File: src/rtl/serial_tx_framer.sv
// Serial transmit framer: one start bit, DATA_BITS data bits LSB first, one stop bit,
// each bit held for OVERSAMPLE clock cycles. All outputs are registered.
module serial_tx_framer #(
    parameter int DATA_BITS  = 8,
    parameter int OVERSAMPLE = 16
) (
    input  logic                 clk,
    input  logic                 reset,
    input  logic                 load,
    input  logic [DATA_BITS-1:0] data_in,
    output logic                 tx_out,
    output logic                 busy,
    output logic                 done
);

    localparam int PH_W = (OVERSAMPLE > 1) ? $clog2(OVERSAMPLE) : 1;
    localparam int BI_W = (DATA_BITS > 1) ? $clog2(DATA_BITS) : 1;
    localparam logic [PH_W-1:0] PH_LAST = PH_W'(OVERSAMPLE - 1);
    localparam logic [BI_W-1:0] BI_LAST = BI_W'(DATA_BITS - 1);

    typedef enum logic [1:0] {
        IDLE,
        START,
        DATA,
        STOP
    } state_t;

    state_t               state;
    state_t               state_next;
    logic [PH_W-1:0]      ph;
    logic [PH_W-1:0]      ph_next;
    logic [BI_W-1:0]      bi;
    logic [BI_W-1:0]      bi_next;
    logic [DATA_BITS-1:0] shift_reg;
    logic [DATA_BITS-1:0] shift_next;
    logic [DATA_BITS-1:0] shift_down;
    logic                 tx_next;
    logic                 busy_next;
    logic                 done_next;
    logic                 ph_wrap;

    assign ph_wrap    = (ph == PH_LAST);
    assign shift_down = shift_reg >> 1;

    always_ff @(posedge clk or negedge reset) begin
        if (!reset) begin
            state     <= IDLE;
            ph        <= '0;
            bi        <= '0;
            shift_reg <= '0;
            tx_out    <= 1'b1;
            busy      <= 1'b0;
            done      <= 1'b0;
        end else begin
            state     <= state_next;
            ph        <= ph_next;
            bi        <= bi_next;
            shift_reg <= shift_next;
            tx_out    <= tx_next;
            busy      <= busy_next;
            done      <= done_next;
        end
    end

    // Outputs are computed one cycle ahead so the line changes on the same edge as the state.
    always_comb begin
        state_next = state;
        ph_next    = ph_wrap ? '0 : ph + PH_W'(1);
        bi_next    = bi;
        shift_next = shift_reg;
        tx_next    = tx_out;
        busy_next  = busy;
        done_next  = 1'b0;

        case (state)
            IDLE: begin
                ph_next   = '0;
                bi_next   = '0;
                tx_next   = 1'b1;
                busy_next = 1'b0;
                if (load) begin
                    state_next = START;
                    shift_next = data_in;
                    tx_next    = 1'b0;
                    busy_next  = 1'b1;
                end
            end
            START: begin
                if (ph_wrap) begin
                    state_next = DATA;
                    tx_next    = shift_reg[0];
                    bi_next    = '0;
                end
            end
            DATA: begin
                if (ph_wrap) begin
                    if (bi != BI_LAST) begin
                        shift_next = shift_down;
                        bi_next    = bi + BI_W'(1);
                        tx_next    = shift_down[0];
                    end else begin
                        state_next = STOP;
                        tx_next    = 1'b1;
                    end
                end
            end
            STOP: begin
                if (ph_wrap) begin
                    state_next = IDLE;
                    tx_next    = 1'b1;
                    busy_next  = 1'b0;
                    done_next  = 1'b1;
                end
            end
            default: begin
                state_next = IDLE;
                ph_next    = '0;
                tx_next    = 1'b1;
                busy_next  = 1'b0;
            end
        endcase
    end

    // The line may only be low inside a frame, and done marks the return to idle.
    a_low_only_when_busy : assert property (@(posedge clk) disable iff (!reset) !tx_out |-> busy);
    a_done_at_idle       : assert property (@(posedge clk) disable iff (!reset) done |-> (!busy && tx_out));

endmodule

File: config.mk
export PLATFORM = ihp-sg13g2
export DESIGN_NAME = serial_tx_framer
export DESIGN_NICKNAME = d
export VERILOG_FILES = /design/src/rtl/serial_tx_framer.sv
export SDC_FILE = /design/constraint.sdc
export NUM_CORES = 1
export LEC_CHECK = 0
export BUFFER_PORTS_ARGS = -buffer_cell sg13g2_buf_4
export CORE_MARGIN = 20
export CORE_UTILIZATION = 39
export DETAILED_ROUTE_END_ITERATION = 10
export PLACE_DENSITY = 0.63
export SLEW_MARGIN = 20
export SYNTH_ARGS = -nofsm -noshare
export SYNTH_HDL_FRONTEND = slang
export SYNTH_SLANG_ARGS = --single-unit
File: constraint.sdc
create_clock -name clk -period 1.4 [get_ports clk]
set_input_delay 0.14 -clock clk [delete_from_list [all_inputs] [get_ports clk]]
set_output_delay 0.14 -clock clk [all_outputs]
set_load 0.05 [all_outputs]
Word-level counts from Yosys, hierarchy flattened. Cells that the tools add are included.

Flip-flop bits (word level): 20. Input port bits: 11. Output and inout bits: 3. Logic and storage cells: 56.

Add/sub/neg operators: 2. Equal/unequal tests: 11. Multiplexer cells: 27. Reduce and logical (&&, ||, !) cells: 9.

Operators by type and width (count): $mux 8 (3); $pmux 8 s2 (1); $ne 2x2->1 const B (6); $mux 2 (5); $mux 1 (9); $mux 3 (3); $pmux 3 s3 (1); $mux 4 (2); $pmux 2 s4 (1); $reduce_and 4->1 (2); $reduce_and 5->1 (1); $add 4x1->4 const B (1); $eq 2x2->1 const B (2); $eq 4x4->1 const B (1); $pmux 1 s4 (1); $reduce_bool 2->1 (2); $add 3x1->3 const B (1); $ne 3x3->1 const B (1); $reduce_and 3->1 (1); $reduce_bool 3->1 (1); $eq 2x1->1 const B (1); $logic_not 2->1 (1); $pmux 1 s2 (1); $reduce_and 2->1 (1).

Depth between registers and ports, before layout. Gate-level depths: netlist of the first run.

Depth in word-level cells: 4. Depth in mapped cells: 6. Depth with buffers taken out: 4.

Least setup slack after synthesis of the first run. Ideal clock, no wire load.

Path type: reg-to-reg. Start point: register ph[0]. End point: register shift_reg[0]. Setup time: 0.134 ns. Arrival time: 0.821 ns. Required time: 1.266 ns. Setup slack: 0.445 ns. Cell stages (with the launch flop): 7. Path buffers: 2. Clock period less this slack: 0.955 ns. Cells stage by stage: dfrbpq_1 -> nand4_1 -> buf_1 -> or2_1 -> buf_1 -> o21ai_1 -> a22oi_1.

Longest elaborated chain between the ends: 3.

Ends and longest elaborated chain: start: declaration (RTL line 30) `logic [PH_W-1:0] ph;`; start signal: assignment (RTL line 56) `ph <= ph_next;`; $eq 4x4->1 (RTL line 42) `assign ph_wrap = (ph == PH_LAST);`; $ne 2x2->1 (no source line); $reduce_and 4->1 (no source line); end signal: assignment (RTL line 58) `shift_reg <= shift_next;`; end: declaration (RTL line 34) `logic [DATA_BITS-1:0] shift_reg;`.

Every way passes these cells. A chain may end at the register's enable or synchronous reset.

Worst setup path in the final report of the first run.
Start point: register state[1]. End point: register shift_reg[4].

Longest elaborated chain between the ends: 3. Elaborated cells between the ends (all ways): 8. Those cells by class: eq/ne: 4; mux: 1; reduce/logical: 3.

Ends and longest elaborated chain: start: declaration (RTL line 28) `state_t state;`; start signal: assignment (RTL line 55) `state <= state_next;`; $eq 2x2->1 / $logic_not 2->1 (equally long branches) (RTL line 75) `case (state)`; $ne 2x2->1 (no source line) / $reduce_bool 2->1 (equally long branches); $reduce_and 4->1 (no source line).

Parallel ways exist; a longest one is shown, timed or not.

==> results.json, run 1 <==
{
  "ant_nets": 0,
  "r2r-start": "state[1]$_DFFE_PN0P_",
  "grt_max_degree": 9,
  "dp.cells": 128,
  "worstPathRequired_ns": 1.46,
  "min_period_ns": 1.07,
  "setup_violations": 0,
  "timing.slew.headroom": 0.857,
  "wl_um": 2980,
  "viasPerCell": 6.05,
  "rsz0062_at_grt": "no",
  "r2r_cells": 4,
  "drc": 0,
  "status": "finished clean",
  "cts_tree": "done",
  "synthCells": 114,
  "synth_xor_area_frac": 0.0314,
  "pre_cts_ws_ns": 0.342,
  "synth_fp_nets": 125,
  "grt-ovfl-total": 0,
  "grt_pass1_wl_um": 5150,
  "n_tap_cell": 0,
  "ys_warn_count": 1,
  "multi_input_area_sq_um": 728,
  "cts_sinks": 20,
  "start_kind": "flip-flop",
  "wl_metal2_um": 1580,
  "ys_types": 24,
  "clock_latency_ns": 0.20,
  "worst_setup_path_end_kind": "flip-flop",
  "die_y_um": 109,
  "syn-cell-area_sq_um": 1850,
  "synth_top_area_cell": "dfrbpq_1",
  "min_path_type": "in2async",
  "synth-compound-area-share": 0.165,
  "num_rows": 17,
  "wl_metal4_um": 34,
  "syn_area_per_cell_sq_um": 16.2,
  "rrSetupSlack_ns": 0.33,
  "hpwl_um": 2210,
  "slew_viol_final": 0,
  "hold_viol": 0,
  "cp_max_fo": 8,
  "grt_pass1_vias": 847,
  "fanout_violations": 0,
  "synth-simple-area-share": 0.197,
  "worst_pin_slew_ns": 0.358,
  "syn_to_final_growth_pct": 11.8,
  "ios": 14,
  "leakage_uw": 0.156,
  "wl_per_cell_um": 22.4,
  "timing.fmax_mhz": 936,
  "clockBufferDepth": 2,
  "cts_buffers": 5,
  "initial_core_util": 0.419,
  "gp_congestion": 0.504,
  "diodes": 0,
  "grt_usage": 0.0389,
  "synth_top_area_share": 0.530,
  "yosys-top-cells-area": "dfrbpq_1, a22oi_1, o21ai_1",
  "synth_flop_cell": "dfrbpq_1",
  "synth_comb_area_leader": "simple AND/OR/NAND/NOR gates",
  "worstPathArrival_ns": 1.13,
  "synthTopCellsByCount": "dfrbpq_1, a22oi_1, o21ai_1, inv_1, nor2_1",
  "drive_above_1_share": 0.150,
  "r2r-end": "shift_reg[4]$_DFFE_PN0P_",
  "cts_resized": 0,
  "root_buffer": "buf_2",
  "antenna_found_initial": 0,
  "critPathKind": "reg2reg",
  "cts_setup_buffers": 0,
  "seq_area_frac_synth": 0.530,
  "vias": 804,
  "synth_mux_area_frac": 0,
  "first_pass_iters": 4,
  "fin_crit_sh": 0.763,
  "metal3_length_um": 1360,
  "max_cap_viol_count": 0,
  "io_buffer_count": 13,
  "largest_reg_flops": 8,
  "ir_drop_uv": 2190,
  "worst_clock_skew_ns": 0.00554,
  "path_clk_slew_ns": 0.06,
  "instances_no_fill": 133,
  "holdBufCountCts": 0,
  "setup_tns_ns": 0,
  "die_x_um": 109,
  "nNetsFinal": 146,
  "power.density_nw_per_um2": 475,
  "core_area_sq_um": 4410,
  "first_iter_violations": 64,
  "sequential_cell_area_sq_um": 980,
  "ys_seq_elements": 20,
  "synth.most_common_cell": "dfrbpq_1",
  "htreeDepth": 2,
  "setup_slack_ns": 0.331,
  "num-fill-cells": 268,
  "dieArea_sq_um": 11800
}
kinds of logic after synthesis:
kind of cell           Yosys count
AO/OA/AOI/OAI                   30
XOR/XNOR                         4
buffers and inverters           19
flip-flops                      20
AND/OR/NAND/NOR                 41
metal layers:
layer,part of all wire,vias to the layer above,global-route usage
Metal4,0.011,0,0
Metal3,0.46,9,0.0603
Metal1,-,448,-
Metal5,0,-,0
Metal2,0.53,347,0.100
area by class of cell:
class	instances	area share
timing repair buffer	21	0.119
multi-input combinational	75	0.352
sequential	20	0.474
clock buffer	5	0.0219
inverter	12	0.0325
critical path, cell delays in order (launching register included):
cell      delay, ns
dfrbpq_1       0.22
buf_1          0.18
nand2b_2       0.08
o21ai_1        0.31
a22oi_1        0.15
cells in the final DEF, fill, tap and decap left out, drive strengths merged:
cell     n
nand3b   1
xor2     2
nand4    2
nand3    3
buf     26
and4     1
a22oi   12
or2      1
inv     12
a221oi   2
a21oi    4
and2     3
dfrbpq  20
nor2    11
xnor2    2
nand2b  11
o21ai   12
nor3     4
nand2    3
nor2b    1
through the flow:
step / util / cell area [sq um] / hold slack, ns / total power (uW)
after floorplan: - / 1850 / 0.237 / 776
after global placement: 0.458 / 2020 / 0.286 / 802
after detailed placement: 0.458 / 2020 / 0.288 / 802
after CTS: 0.469 / 2070 / 0.131 / 986
after global routing: 0.469 / 2070 / 0.116 / 1010
final: 0.469 / 2070 / 0.136 / 981
power by group:
part	switching [uW]	total, uW	internal, uW
Sequential	1.13	755	754
Clock	121	192	71.1
Combinational	13.8	34.5	20.7
Total	136	981	846
worst max-delay path by stage:
stage / from / end / slack, ns
CTS: state[1]$_DFFE_PN0P_ / shift_reg[4]$_DFFE_PN0P_ / 0.33
global placement: state[1]$_DFFE_PN0P_ / shift_reg[2]$_DFFE_PN0P_ / 0.41
finish: state[1]$_DFFE_PN0P_ / shift_reg[4]$_DFFE_PN0P_ / 0.33
detailed placement: state[1]$_DFFE_PN0P_ / shift_reg[4]$_DFFE_PN0P_ / 0.34
global route: state[1]$_DFFE_PN0P_ / shift_reg[4]$_DFFE_PN0P_ / 0.23
floorplan: ph[0]$_DFF_PN0_ / shift_reg[0]$_DFFE_PN0P_ / 0.45
Power figures use the tool's default switching activity.
==> inputs of run 2 (changes only) <==
--- a/config.mk
+++ b/config.mk
@@ -9,7 +9,7 @@
 export CORE_MARGIN = 20
 export CORE_UTILIZATION = 39
 export DETAILED_ROUTE_END_ITERATION = 10
-export PLACE_DENSITY = 0.63
+export PLACE_DENSITY = 0.65
 export SLEW_MARGIN = 20
 export SYNTH_ARGS = -nofsm -noshare
 export SYNTH_HDL_FRONTEND = slang
==> constraint.sdc (replaced) <==
create_clock -name clk -period 0.95 [get_ports clk]
set_input_delay 0.095 -clock clk [delete_from_list [all_inputs] [get_ports clk]]
set_output_delay 0.095 -clock clk [all_outputs]
set_load 0.05 [all_outputs]
==> run 2 against run 1 <==
Net effect: global-route usage is essentially flat; sequential cell count unchanged; non-clock buffer count is 11 higher; utilization grew 2.6 points; via count grew 9.2%; maximum frequency up 21%; largest power group unchanged; sequential share of layout area down 2.2 points; worst setup slack got worse by 0.27 ns; design area grew 5.6%.
==> results.json, run 2 (synthesized netlist as in run 1, its figures left out) <==
{
  "status": "finished clean",
  "grt_pass1_vias": 879,
  "vias": 878,
  "timing.slew.headroom": 0.908,
  "grt_max_degree": 9,
  "critPathKind": "reg2reg",
  "core_area_sq_um": 4410,
  "worst_pin_slew_ns": 0.230,
  "r2r-start": "ph[1]$_DFF_PN0_",
  "start_kind": "flip-flop",
  "fanout_violations": 0,
  "r2r_cells": 4,
  "wl_um": 3210,
  "num_rows": 17,
  "antenna_found_initial": 0,
  "cts_sinks": 20,
  "setup_violations": 0,
  "worst_clock_skew_ns": 0.00819,
  "cts_buffers": 5,
  "largest_reg_flops": 8,
  "cts_tree": "done",
  "drive_above_1_share": 0.201,
  "final_cell_mix": "dfrbpq_1, buf_1, buf_4",
  "slew_viol_final": 0,
  "first_pass_iters": 4,
  "instances_no_fill": 144,
  "whs_ns": 0.0993,
  "syn_to_final_growth_pct": 18.1,
  "n_tap_cell": 0,
  "die_x_um": 109,
  "crit_slowest_cell": "or2_2",
  "path_clk_slew_ns": 0.06,
  "slowest_delay_ns": 0.22,
  "gp_congestion": 0.504,
  "die_y_um": 109,
  "ant_nets": 0,
  "first_iter_violations": 40,
  "crit_start": "ph[1]$_DFF_PN0_",
  "max_cap_viol_count": 0,
  "power.density_nw_per_um2": 663,
  "dp.cells": 138,
  "pre_cts_ws_ns": 0.0396,
  "worstPathArrival_ns": 0.96,
  "grt_usage": 0.0385,
  "min_period_ns": 0.886,
  "viasPerCell": 6.10,
  "leakage_uw": 0.150,
  "htreeDepth": 2,
  "final_common_cell": "dfrbpq_1",
  "fin_crit_sh": 0.932,
  "rrSetupSlack_ns": 0.06,
  "ios": 14,
  "wl_per_cell_um": 22.3,
  "dieArea_sq_um": 11800,
  "worst_setup_path_end_kind": "flip-flop",
  "worstPathRequired_ns": 1.02,
  "io_buffer_count": 13,
  "root_buffer": "buf_2",
  "hpwl_um": 2380,
  "grt-ovfl-total": 0,
  "ir_drop_uv": 3180,
  "cp_max_fo": 7,
  "nNetsFinal": 157,
  "timing.fmax_mhz": 1130,
  "initial_core_util": 0.419,
  "crit_chain": "nand4_1 -> or2_2 -> o21ai_1 -> a22oi_1",
  "setup_tns_ns": 0,
  "min_path_type": "in2async",
  "clock_latency_ns": 0.19,
  "setup_slack_ns": 0.0643,
  "drc": 0,
  "diodes": 0,
  "hold_viol": 0,
  "clockBufferDepth": 2,
  "rsz0062_at_grt": "yes",
  "grt_pass1_wl_um": 5090
}
==> run 2: power by group <==
part	switching (uW)	internal, uW	total (uW)
Clock	177	105	283
Combinational	20.8	30.5	51.3
Sequential	1.75	1110	1110
==> run 2: repair_timing <==
action / in CTS / in global routing
hold buffers: 0 / 0
setup buffers: 0 / 1
endpoints found under the setup margin: 0 / 13
resized for setup: 0 / 6
==> run 2: path summary, 6_finish.rpt <==
kind,to
hold / removal,shift_reg[3]$_DFFE_PN0P_
max in group asynchronous,tx_out$_DFFE_PN1P_
setup reg to reg,shift_reg[6]$_DFFE_PN0P_
hold reg to reg,bi[1]$_DFFE_PN0P_
setup / recovery,shift_reg[6]$_DFFE_PN0P_
min in group clk,shift_reg[7]$_DFFE_PN0P_
==> run 2: final cells by class <==
class / count / area, sq um
multi-input combinational: 75 / 729
inverter: 12 / 67.1
timing repair buffer: 32 / 354
sequential: 20 / 987
clock buffer: 5 / 45.4
fill: 262 / 2230
==> run 2: layer usage <==
metal	up-vias	routed length (um)	part of all wire	track usage
Metal3	19	1410	0.44	0.0615
Metal5	-	0	0	0
Metal1	465	-	-	-
Metal4	0	72	0.022	0
Metal2	394	1730	0.54	0.0969
==> run 2: stage by stage <==
stage	cell area, sq um	util	total power (uW)
after floorplan	1850	-	1140
after global placement	2100	0.477	1180
after detailed placement	2100	0.477	1180
after CTS	2150	0.487	1450
after global routing	2180	0.495	1490
final	2180	0.495	1450
==> run 2: critical path: cells and delay by family, from the launching register on <==
kind	cells	cell delay (ns)
flip-flops	1	0.20
AND/OR/NAND/NOR	2	0.38
AO/OA/AOI/OAI	2	0.19
